## config.mk

```make
export PLATFORM = ihp-sg13g2
export DESIGN_NAME = seq_detect_prog
export DESIGN_NICKNAME = d
export VERILOG_FILES = /design/src/rtl/seq_detect_prog.sv
export SDC_FILE = /design/constraint.sdc
export NUM_CORES = 1
export LEC_CHECK = 0
export ABC_AREA = 1
export BUFFER_PORTS_ARGS = -buffer_cell sg13g2_buf_2
export CAP_MARGIN = 10
export CORE_MARGIN = 18
export CORE_UTILIZATION = 50
export CTS_BUF_LIST = sg13g2_buf_4 sg13g2_buf_8
export DETAILED_ROUTE_END_ITERATION = 16
export HOLD_SLACK_MARGIN = 0.02
export PLACE_DENSITY = 0.74
export SLEW_MARGIN = 20
export SYNTH_ARGS = -nofsm -noshare
export SYNTH_HDL_FRONTEND = slang
export SYNTH_SLANG_ARGS = --single-unit
```

## constraint.sdc

```tcl
create_clock -name sysClk -period 3.3 [get_ports sysClk]
set_input_delay 0.33 -clock sysClk [delete_from_list [all_inputs] [get_ports sysClk]]
set_output_delay 0.33 -clock sysClk [all_outputs]
set_load 0.01 [all_outputs]
```

## src/rtl/seq_detect_prog.sv

```systemverilog
// Run-time programmable serial bit-pattern detector with per-bit valid qualification,
// overlap/non-overlap restart and a saturating match counter.
module seq_detect_prog #(
  parameter int               PAT_W   = 8,
  parameter int               LEN_W   = 4,
  parameter int               CNT_W   = 16,
  parameter logic [PAT_W-1:0] PAT_RST = PAT_W'(8'b0000_1100),
  parameter int               LEN_RST = 6
) (
  input  logic             sysClk,
  input  logic             resetAH,
  input  logic             sigA,
  input  logic             sigValid,
  input  logic             overlapMode,
  input  logic             patLoad,
  input  logic [PAT_W-1:0] patIn,
  input  logic [LEN_W-1:0] patLenIn,
  input  logic             cntClr,
  output logic             outAH,
  output logic [CNT_W-1:0] matchCnt,
  output logic             cntSat
);

  localparam logic [LEN_W-1:0] LEN_MAX = LEN_W'(PAT_W);
  localparam logic [CNT_W-1:0] CNT_MAX = '1;

  logic [PAT_W-1:0] hist;
  logic [LEN_W-1:0] fill;
  logic             newBit;
  logic [PAT_W-1:0] pat;
  logic [LEN_W-1:0] len;

  logic [PAT_W-1:0] lenMask;
  logic             matchC;
  logic [LEN_W-1:0] fillNext;
  logic [LEN_W-1:0] lenLoad;
  logic [CNT_W-1:0] cntNext;

  // Only the low len bits of history and pattern take part in the compare.
  always_comb begin
    lenMask = '0;
    for (int i = 0; i < PAT_W; i++) begin
      lenMask[i] = (LEN_W'(i) < len);
    end
  end

  // newBit gates the compare so a stalled stream cannot re-fire on old history.
  assign matchC = newBit && (len != '0) && (fill >= len) &&
                  (((hist ^ pat) & lenMask) == '0);

  assign lenLoad = (patLenIn > LEN_MAX) ? LEN_MAX : patLenIn;

  always_comb begin
    fillNext = fill;
    if (patLoad) begin
      fillNext = '0;
    end else if (matchC && !overlapMode) begin
      fillNext = sigValid ? LEN_W'(1) : '0;
    end else if (sigValid) begin
      fillNext = (fill >= LEN_MAX) ? LEN_MAX : fill + LEN_W'(1);
    end
  end

  always_comb begin
    cntNext = matchCnt;
    if (matchC) begin
      if (cntClr) begin
        cntNext = CNT_W'(1);
      end else if (matchCnt != CNT_MAX) begin
        cntNext = matchCnt + CNT_W'(1);
      end
    end else if (cntClr) begin
      cntNext = '0;
    end
  end

  always_ff @(posedge sysClk) begin
    if (resetAH) begin
      hist     <= '0;
      fill     <= '0;
      newBit   <= 1'b0;
      pat      <= PAT_RST;
      len      <= LEN_W'(LEN_RST);
      outAH    <= 1'b0;
      matchCnt <= '0;
      cntSat   <= 1'b0;
    end else begin
      if (sigValid && !patLoad) begin
        hist <= {hist[PAT_W-2:0], sigA};
      end
      if (patLoad) begin
        pat <= patIn;
        len <= lenLoad;
      end
      fill     <= fillNext;
      newBit   <= sigValid;
      outAH    <= matchC;
      matchCnt <= cntNext;
      cntSat   <= (cntNext == CNT_MAX);
    end
  end

endmodule

```

==> metrics.md, run 1 <==
| Metric | Value |
|---|---|
| Overflow after GRT | `0` |
| TritonCTS buffer count | `9` |
| Vias | `2240` |
| TritonRoute pass-1 iters | `4` |
| Ys Warns | `1` |
| Data arrival, critical path | `1.96 ns` |
| Core ar. | `8530 um2` |
| Worst Path Required | `3.41 ns` |
| Final hold viol count | `0` |
| Unrepaired setup endpoints after global routing | `false` |
| Hold Startpoint | `patLoad` |
| Share of cells above drive strength 1 | `13.3%` |
| Routed len/inst | `18.8 um` |
| Place WS | `1.51 ns` |
| Metal3 wire len | `3.55 mm` |
| Die ar. | `17100 um2` |
| Largest net degree at the start of global routing | `9` |
| Fin cells | `430` |
| Tcrit/Tclk final | `56.1%` |
| Post-synth cell types | `24` |
| CTS tree | `built` |
| Slew Limit Fails | `0` |
| Maximum level of the CTS H-tree | `3` |
| Least-Margin Pin Slew | `0.273 ns` |
| N_diodes | `0` |
| GRT Overall Usage | `6.80%` |
| Worst hold path endpoint | `pat[0]` |
| Sw power | `0.176 mW` |
| Starting Density | `52.6%` |
| Initial DRC Count | `106` |
| Synth-to-Final Area Change | `17.9%` |
| # port buffers | `36` |
| Post-CTS Setup Bufs | `0` |
| PD cells | `194 nW/um2` |
| Avg Inst Size Synth | `13.4 um2` |
| Detailed-route DRC error count | `0` |
| Sequential cell area fraction in the yosys report | `46.9%` |
| CP endpoint kind | `register` |
| Reg2Reg Setup Slack | `1.45 ns` |
| WL Metal4 | `206 um` |
| GP Congestion | `0.474` |
| Achievable Freq | `540 MHz` |
| TritonCTS sink count | `43` |
| Worst Hold Depth | `2` |
| WHS | `0.254 ns` |
| Slack of the critical path | `1.45 ns` |
| Dpl cells | `416` |
| Slew Limit Headroom | `89.1%` |
| Count of final setup violators | `0` |
| Sw Ratio | `17.2%` |
| Metal2 WL | `4.33 mm` |
| Crit path time final | `1.85 ns` |
| Hold Path Class | `primary input to register` |
| Status | `finished clean` |
| Synth Register Bits | `43` |
| Max-fanout violation count | `0` |
| Setup crit start kind | `register` |
| Clock power share | `22.2%` |
| Post_cts resized | `0` |
| Fin Clk Skew | `0.00998 ns` |
| Reg2reg start | `len[3]` |
| Global-route wire length before repair | `13.1 mm` |
| Initial antenna violation count | `0` |
| Antenna-violating nets left | `0` |
| Sequential Power Share | `71.0%` |
| Critical R2R Capture | `cntSat` |
| CP Max Fanout | `8` |
| Drt total wl | `8.09 mm` |
| Util after Layout | `62.0%` |
| Die height | `131 um` |
| Max-cap violations | `0` |
| Logic gate share of total power | `6.8%` |
| Well Taps | `0` |
| Ports | `37` |
| Hold-fix buffers, CTS | `0` |
| Rows | `24` |
| Root buffer cell | `buf_4` |
| Clk buf depth | `2` |
| Crit Path Class | `register to register` |
| Commonest non-fill, non-tap cell in the layout | `nand2_1` |
| Die Wd | `131 um` |
| Total leakage power | `215 nW` |
| Most frequent cells in the layout | `nand2_1, inv_1, nor2_1` |
| Total power | `1.03 mW` |
| Synthesized area | `4490 um2` |
| FF-to-FF path depth | `14` |
| Setup TNS | `0 ns` |
| Skew-Pair Late Insertion Delay | `0.23 ns` |
| Vias in the first global route | `2228` |
| Worst vdd ir | `1.98 mV` |
| Layout Nets | `446` |
| Final Instance Area | `5290 um2` |
| Int Pwr | `0.850 mW` |
| Final HPWL DP | `6.51 mm` |
| CTS clock-pin slew for the worst setup and hold paths | `0.05 ns` |
| Placed cell areas | `5130 um2` |
| Cells after Synth | `335` |
| Vias/cell | `5.21` |
synth_stat cells:
cell / count / area (um2)
a21oi_1: 38 / 345
a22oi_1: 4 / 43.4
and3_1: 1 / 12.7
buf_1: 6 / 43.5
buf_4: 1 / 14.5
dfrbpq_1: 43 / 2110
inv_1: 52 / 283
inv_2: 3 / 21.8
nand2_1: 65 / 472
nand2_2: 2 / 21.8
nand2b_1: 6 / 54.4
nand3_1: 10 / 90.7
nand4_1: 1 / 10.9
nor2_1: 45 / 327
nor2_2: 5 / 54.4
nor2b_1: 4 / 36.3
nor3_1: 9 / 81.6
nor3_2: 1 / 16.3
nor4_1: 1 / 10.9
nor4_2: 1 / 21.8
o21ai_1: 20 / 181
tiehi: 1 / 7.26
xnor2_1: 10 / 145
xor2_1: 6 / 87.1
final cells by class:
cell class	count	area, um2
Fill cell	496	3240
Clock inverter	5	27.2
Timing Repair Buffer	46	399
Tie cell	43	312
Inverter	55	305
Multi-Input combinational cell	229	2010
Sequential cell	43	2110
Clock buffer	9	131
state kept, by name, indices dropped and copies added, names as in the netlist:
| name | cells |
|---|---|
| hist | 8 |
| outAH | 1 |
| matchCnt | 16 |
| fill | 4 |
| pat | 8 |
| newBit | 1 |
| cntSat | 1 |
| len | 4 |
power by group through the flow:
stage | Sequential (mW) | Combinational (mW) | Clock (mW)
2_1_floorplan | 0.734 | 0.0490 | 0
3_3_place_gp | 0.737 | 0.0659 | 0
3_5_place_dp | 0.738 | 0.0688 | 0
4_1_cts | 0.728 | 0.0692 | 0.237
5_1_grt | 0.729 | 0.0804 | 0.259
6_report | 0.728 | 0.0702 | 0.228
how the worst max path moves through the flow:
| stage | startpoint | endpoint | slack [ns] | cells after the start |
|---|---|---|---|---|
| after CTS | len[3] | cntSat | 1.49 | 14 |
| after detailed placement | len[3] | cntSat | 1.51 | 14 |
| after floorplan | len[3] | cntSat | 1.83 | 15 |
| final | len[3] | cntSat | 1.45 | 14 |
| after global routing | len[3] | cntSat | 1.32 | 14 |
| after global placement | len[3] | cntSat | 1.61 | 15 |
metal layers:
metal,track usage (%),up-vias,part of all wire [%]
Metal2,17.3,970,54
Metal4,0,2,2.5
Metal1,-,1225,-
Metal3,10.7,43,44
Metal5,0,-,0
kinds of logic (layout without fill, tap and decap cells):
kind of cell           count (synthesis)  after routing  synth area share (%)
AND/OR/NAND/NOR                      151            151                  27.0
AO/OA/AOI/OAI                         62             62                  12.7
buffers and inverters                 62            115                  8.08
flip-flops                            43             43                  46.9
XOR/XNOR                              16             16                  5.17
other                                  1             43                 0.162
critical path, stage by stage (launching register included):
cell      delay, ns
dfrbpq_1       0.25
nor2_2         0.14
nand2_1        0.07
nand2_1        0.06
nand3_1        0.11
nor2_2         0.10
nand2_2        0.12
nor4_2         0.24
inv_2          0.12
buf_1          0.16
a21oi_1        0.10
nand2_1        0.06
nor2_1         0.06
nand2_1        0.07
nor2_2         0.06
Power figures use the tool's default switching activity.
==> inputs of run 2 (changes only) <==
PLACE_DENSITY = 0.77   (was 0.74)
clock period = 1.7 ns   (was 3.3 ns; I/O delays follow)
==> metrics.md, run 2 (synthesis results as in run 1) <==
| Metric | Value |
|---|---|
| Fin Clk Skew | `0.00640 ns (-0.00358 ns)` |
| Global-route wire length before repair | `13.0 mm (-0.66%)` |
| CP max-delay cell | `dfrbpq_2` |
| Worst Path Required | `1.82 ns (-1.59 ns)` |
| Overflow after GRT | `0 (unchanged)` |
| Slew Limit Fails | `0 (unchanged)` |
| Sw power | `0.339 mW (+92%)` |
| Metal3 wire len | `3.41 mm (-3.8%)` |
| Register with the most flip-flops | `matchCnt` |
| Die Wd | `131 um (unchanged)` |
| Ports | `37 (unchanged)` |
| Share of cells above drive strength 1 | `17.0% (+3.7 points)` |
| Top layer reached by signal wires | `Metal4` |
| Count of final setup violators | `0 (unchanged)` |
| Slowest cell delay on critical path | `0.22 ns (-0.03 ns)` |
| Initial DRC Count | `102 (-3.8%)` |
| WL Metal4 | `279 um (+35%)` |
| Root buffer cell | `buf_4` |
| Starting Density | `52.6% (unchanged)` |
| Max-cap violations | `0 (unchanged)` |
| Achievable Freq | `602 MHz (+11%)` |
| Synth-to-Final Area Change | `22.2%` |
| Least-Margin Pin Slew | `0.271 ns (-0.00162 ns)` |
| Total leakage power | `213 nW (-1.1%)` |
| Dpl cells | `418 (+0.48%)` |
| Biggest regs | `matchCnt: 16 flops, hist: 8 flops, pat: 8 flops` |
| Vias in the first global route | `2219 (-0.40%)` |
| Sw Ratio | `17.0% (-0.17 points)` |
| Int Pwr | `1.66 mW (+95%)` |
| Maximum level of the CTS H-tree | `3 (unchanged)` |
| Die ar. | `17100 um2 (unchanged)` |
| Tcrit/Tclk final | `97.8% (+42 points)` |
| Final HPWL DP | `6.34 mm (-2.5%)` |
| # port buffers | `36 (unchanged)` |
| Max-fanout violation count | `0 (unchanged)` |
| Largest net degree at the start of global routing | `9 (unchanged)` |
| Slack of the critical path | `0.0380 ns (-1.41 ns)` |
| CP Max Fanout | `7 (-1)` |
| Vias | `2288 (+2.1%)` |
| GP Congestion | `0.478 (+0.95%)` |
| Routed len/inst | `18.2 um (-3.0%)` |
| CTS tree | `built` |
| CTS clock-pin slew for the worst setup and hold paths | `0.05 ns (about the same)` |
| Rows | `24 (unchanged)` |
| Crit Path Class | `register to register` |
| Commonest non-fill, non-tap cell in the layout | `nand2_1` |
| Hold Path Class | `primary input to register` |
| TritonCTS buffer count | `9 (unchanged)` |
| Final hold viol count | `0 (unchanged)` |
| Fin cells | `448 (+4.2%)` |
| Vias/cell | `5.11 (-2.0%)` |
| Layout Nets | `464 (+4.0%)` |
| Status | `finished clean` |
| Core ar. | `8530 um2 (unchanged)` |
| Metal2 WL | `4.49 mm (+3.5%)` |
| Logic gate share of total power | `7.1% (+0.3 points)` |
| Crit path time final | `1.66 ns (-0.190 ns)` |
| N_diodes | `0 (unchanged)` |
| Final Instance Area | `5480 um2 (+3.6%)` |
| Clk buf depth | `2 (unchanged)` |
| Die height | `131 um (unchanged)` |
| Setup crit start kind | `register` |
| Initial antenna violation count | `0 (unchanged)` |
| Drt total wl | `8.18 mm (+1.1%)` |
| Skew-Pair Late Insertion Delay | `0.23 ns (about the same)` |
| Hold-fix buffers, CTS | `0 (unchanged)` |
| TritonRoute pass-1 iters | `4 (unchanged)` |
| Worst vdd ir | `6.27 mV (+220%)` |
| Fill count | `461 (-7.1%)` |
| GRT Overall Usage | `6.67% (-0.13 points)` |
| PD cells | `364 nW/um2 (+88%)` |
| TritonCTS sink count | `43 (unchanged)` |
| Place WS | `0.0131 ns (-1.50 ns)` |
| Most frequent cells in the layout | `nand2_1, inv_1, tiehi` |
| Unrepaired setup endpoints after global routing | `true` |
| Placed cell areas | `5150 um2 (+0.28%)` |
| Clock power share | `21.9% (-0.3 points)` |
| WHS | `0.101 ns (-0.153 ns)` |
| Data arrival, critical path | `1.78 ns (-0.18 ns)` |
| Cell chain of the critical path | `nor2_2 -> inv_2 -> nor2b_1 -> nor2_2 -> nand2_2 -> nor2_2 -> nand3_1 -> buf_1 -> nor2_2 -> nand3_1 -> nand2_1 -> nand2_2 -> nor2_2 -> nor2b_2 -> nand2_1 -> nor2_2` |
| Well Taps | `0 (unchanged)` |
| Slew Limit Headroom | `89.2% (about the same)` |
| Most frequent CP cell | `nor2_2` |
| CP endpoint kind | `register` |
| Antenna-violating nets left | `0 (unchanged)` |
| Detailed-route DRC error count | `0 (unchanged)` |
| Max reg flops | `16 (unchanged)` |
| Sequential Power Share | `71.0% (about the same)` |
==> run 2: cell count changes in the layout (fill, tap and decap cells not counted), sizes merged <==
cell | before | now
buf | 55 | 73
==> run 2: worst max-delay path: cells and delay by family, from the launching register on <==
| family | cells | cell delay (ns) |
|---|---|---|
| AND/OR/NAND/NOR | 14 | 1.17 |
| buffers and inverters | 2 | 0.16 |
| flip-flops | 1 | 0.22 |
==> run 2: path summary, 6_finish.rpt <==
| path | startpoint | endpoint | slack (ns) | cells after the start |
|---|---|---|---|---|
| worst max-delay path | len[3] | cntSat | 0.04 | 16 |
| worst min-delay path | patIn[5] | pat[5] | 0.10 | 3 |
| worst max register to register | len[3] | cntSat | 0.04 | 16 |
| worst min register to register | hist[2] | hist[3] | 0.31 | 2 |
==> run 2: power by group through the flow <==
stage                     registers, mW  clock network (mW)  logic, mW
final                              1.42               0.437      0.143
after floorplan                    1.43                   0     0.0950
after detailed placement           1.43                   0      0.132
after global placement             1.43                   0      0.129
after global routing               1.42               0.485      0.164
after CTS                          1.41               0.449      0.133
==> run 2: layout make-up <==
class                           instances  area, um2  area share (%)
Clock buffer                            9        131            2.38
Clock inverter                          5       27.2           0.496
Inverter                               55        308            5.63
Multi-Input combinational cell        229       2060            37.6
Sequential cell                        43       2110            38.5
Tie cell                               43        312            5.69
Timing Repair Buffer                   64        533            9.73
==> run 2: per-stage QoR <==
stage	TNS, ns	util (%)	power (mW)
final	0	64.2	1.99
after global routing	-0.121	64.2	2.07
after CTS	0	62.5	2.00
after detailed placement	0	60.3	1.56
after global placement	0	60.3	1.56
after floorplan	0	-	1.52
==> run 2: layer usage <==
| layer | vias to the layer above | track usage (%) |
|---|---|---|
| Metal5 | - | 0 |
| Metal4 | 0 | 0 |
| Metal3 | 50 | 10.0 |
| Metal2 | 971 | 17.7 |
| Metal1 | 1267 | - |
==> run 2: timing repair <==
action,in CTS,in global routing
hold endpoints to repair,0,0
endpoints found under the setup margin,1,7
gates resized for setup,0,17
pin swaps,4,18
setup buffers,3,13
==> inputs of run 3 (changes only) <==
ABC_AREA = 0   (was 1)
PLACE_DENSITY = 0.75   (was 0.77)
clock period = 1.96 ns   (was 1.7 ns; I/O delays follow)
==> metrics.md, run 3 <==
| Metric | Value |
|---|---|
| CP endpoint kind | `register` |
| Cells after Synth | `269 (-20%)` |
| Count of final setup violators | `0 (unchanged)` |
| Crit Path Class | `register to register` |
| CTS tree | `built` |
| Status | `finished clean` |
| Setup crit start kind | `register` |
| Slew Limit Fails | `0 (unchanged)` |
| Synthesized area | `4270 um2 (-4.8%)` |
| Synth Register Bits | `43 (unchanged)` |
| Post-synth top cells | `dfrbpq_1, nand2_1, a21oi_1` |
| Final HPWL DP | `5.81 mm (-8.4%)` |
| Share of cells above drive strength 1 | `13.6% (-3.4 points)` |
| Well Taps | `0 (unchanged)` |
| Worst Path Required | `2.06 ns (+0.24 ns)` |
| Layout Nets | `377 (-19%)` |
| Data arrival, critical path | `1.84 ns (+0.06 ns)` |
| Global-route wire length before repair | `11.9 mm (-8.8%)` |
| Avg Inst Size Synth | `15.9 um2 (+19%)` |
| Fin Clk Skew | `0.00451 ns (-0.00189 ns)` |
| Slack of the critical path | `0.216 ns (+0.178 ns)` |
| Initial DRC Count | `90 (-12%)` |
| Main flop type after synthesis | `dfrbpq_1` |
| Vias | `2031 (-11%)` |
| TritonCTS sink count | `43 (unchanged)` |
| Vias/cell | `5.63 (+10%)` |
| Worst vdd ir | `3.66 mV (-42%)` |
| Die Wd | `128 um (-1.8%)` |
| N_diodes | `0 (unchanged)` |
| Reg2Reg Setup Slack | `0.22 ns (+0.18 ns)` |
| Rows | `24 (unchanged)` |
| Maximum level of the CTS H-tree | `3 (unchanged)` |
| Place WS | `0.228 ns (+0.215 ns)` |
| Hold-fix buffers, CTS | `0 (unchanged)` |
| Least-Margin Pin Slew | `0.330 ns (+0.0582 ns)` |
| Setup TNS | `0 ns (unchanged)` |
| Starting Density | `51.1% (-1.5 points)` |
| Worst hold path endpoint | `hist[0]` |
| Initial antenna violation count | `0 (unchanged)` |
| Slew Limit Headroom | `86.9% (-2.3 points)` |
| Crit path time final | `1.74 ns (+0.0823 ns)` |
| Root buffer cell | `buf_4` |
| Antenna-violating nets left | `0 (unchanged)` |
| Post_cts resized | `0 (unchanged)` |
| Most frequent cells in the layout | `nand2_1, dfrbpq_1, tiehi` |
| Drt total wl | `7.40 mm (-9.5%)` |
| Ys Warns | `1 (unchanged)` |
| Top cells by area, synth | `dfrbpq_1, nand2_1, a21oi_1` |
| Ports | `37 (unchanged)` |
| Max reg flops | `16 (unchanged)` |
| GRT Overall Usage | `6.55% (-0.13 points)` |
| Skew-Pair Late Insertion Delay | `0.23 ns (about the same)` |
| Post-synth cell types | `32 (+33%)` |
| Post-CTS Setup Bufs | `0 (-3)` |
| Reg2reg start | `hist[5]` |
| Achievable Freq | `573 MHz (-4.7%)` |
| Hold Startpoint | `sigA` |
| Hold Path Class | `primary input to register` |
| Core ar. | `8360 um2 (-2.0%)` |
| Die ar. | `16500 um2 (-3.5%)` |
| Detailed-route DRC error count | `0 (unchanged)` |
| Register with the most flip-flops | `matchCnt` |
| # port buffers | `36 (unchanged)` |
| CP Max Fanout | `7 (unchanged)` |
| Vias in the first global route | `2062 (-7.1%)` |
| Largest net degree at the start of global routing | `9 (unchanged)` |
| Max-cap violations | `0 (unchanged)` |
| Biggest regs | `matchCnt: 16 flops, hist: 8 flops, pat: 8 flops` |
| Total leakage power | `224 nW (+5.3%)` |
| GP Congestion | `0.488 (+2.0%)` |
| Synth-to-Final Area Change | `17.2%` |
| Max-fanout violation count | `0 (unchanged)` |
| Final hold viol count | `0 (unchanged)` |
| TritonRoute pass-1 iters | `4 (unchanged)` |
| Tcrit/Tclk final | `89.0% (-8.8 points)` |
| Critical R2R Capture | `cntSat` |
| Die height | `128 um (-1.8%)` |
| PD cells | `332 nW/um2 (-8.7%)` |
| Synth top area share | `49.3% (+2.4 points)` |
| Leading area contributor after synthesis | `dfrbpq_1` |
| Worst Hold Depth | `3 (unchanged)` |
| CTS clock-pin slew for the worst setup and hold paths | `0.04 ns (about the same)` |
| Overflow after GRT | `0 (unchanged)` |
| Routed len/inst | `20.5 um (+12%)` |
| Unrepaired setup endpoints after global routing | `false` |
| TritonCTS buffer count | `9 (unchanged)` |
| Clk buf depth | `2 (unchanged)` |
| Sequential cell area fraction in the yosys report | `49.3% (+2.4 points)` |
| FF-to-FF path depth | `9 (-7)` |
## run 3: cell types whose count changed in the layout (fill, tap and decap cells not counted), sizes merged, moves of 5 or more
cell | before | now
or2 | 0 | 7
nand2 | 67 | 43
o21ai | 20 | 10
nor2 | 50 | 21
nand4 | 1 | 7
a21oi | 38 | 29
xnor2 | 10 | 3
and3 | 1 | 6
inv | 60 | 16
and2 | 0 | 8
mux2 | 0 | 6
buf | 73 | 56
## run 3: kinds of logic after synthesis
| logic type | synth area share [%] |
|---|---|
| XOR/XNOR | 3.74 |
| flip-flops | 49.3 |
| other | 0.170 |
| buffers and inverters | 4.59 |
| AO/OA/AOI/OAI | 11.9 |
| AND/OR/NAND/NOR | 27.7 |
| multiplexers | 2.59 |
## run 3: power breakdown
group	total (mW)	switching (mW)	internal [mW]
Sequential	1.21	0.0110	1.20
Combinational	0.0811	0.0474	0.0336
Clock	0.375	0.198	0.176
## run 3: worst max-delay path: stages, from the launching register on
cell and delay, ns:
dfrbpq_1 0.20, xor2_1 0.13, or3_1 0.17, a221oi_1 0.15
and4_1 0.28, buf_1 0.13, and4_1 0.19, or2_1 0.08
nand3b_1 0.12, nor4_2 0.15
## run 3: final cells by class
type | count | area [um2]
fillers | 473 | 3350
flip-flops and latches | 43 | 2110
multi-input cells | 203 | 1960
repair buffers | 47 | 406
tie cells | 43 | 312
clock buffers | 9 | 131
inverters | 11 | 59.9
clock inverters | 5 | 27.2
## run 3: worst max-delay path by stage
stage            start     end  slack [ns]  cells after the start
3_3_place_gp   hist[5]  cntSat        0.31                      9
3_5_place_dp   hist[5]  cntSat        0.23                      9
6_report       hist[5]  cntSat        0.22                      9
4_1_cts        hist[5]  cntSat        0.22                      9
2_1_floorplan  hist[5]  cntSat        0.30                     10
5_1_grt        hist[5]  cntSat        0.08                      9
## run 3: per-stage QoR
step / cell area (um2) / hold slack (ns) / power (mW) / instances / util [%]
after floorplan: 4580 / 0.286 / 1.27 / 311 / -
after global placement: 4850 / 0.295 / 1.30 / 347 / 58.0
after detailed placement: 4850 / 0.301 / 1.30 / 347 / 58.0
after CTS: 5010 / 0.125 / 1.67 / 361 / 59.9
after global routing: 5010 / 0.111 / 1.72 / 361 / 59.9
final: 5010 / 0.133 / 1.66 / 361 / 59.9
## run 3: metal layers
metal	global-route usage, %	wire length (um)	up-vias
Metal2	17.3	4060	899
Metal3	9.68	3090	39
Metal4	0.175	249	0
Metal5	0	0	-
Metal1	-	-	1093
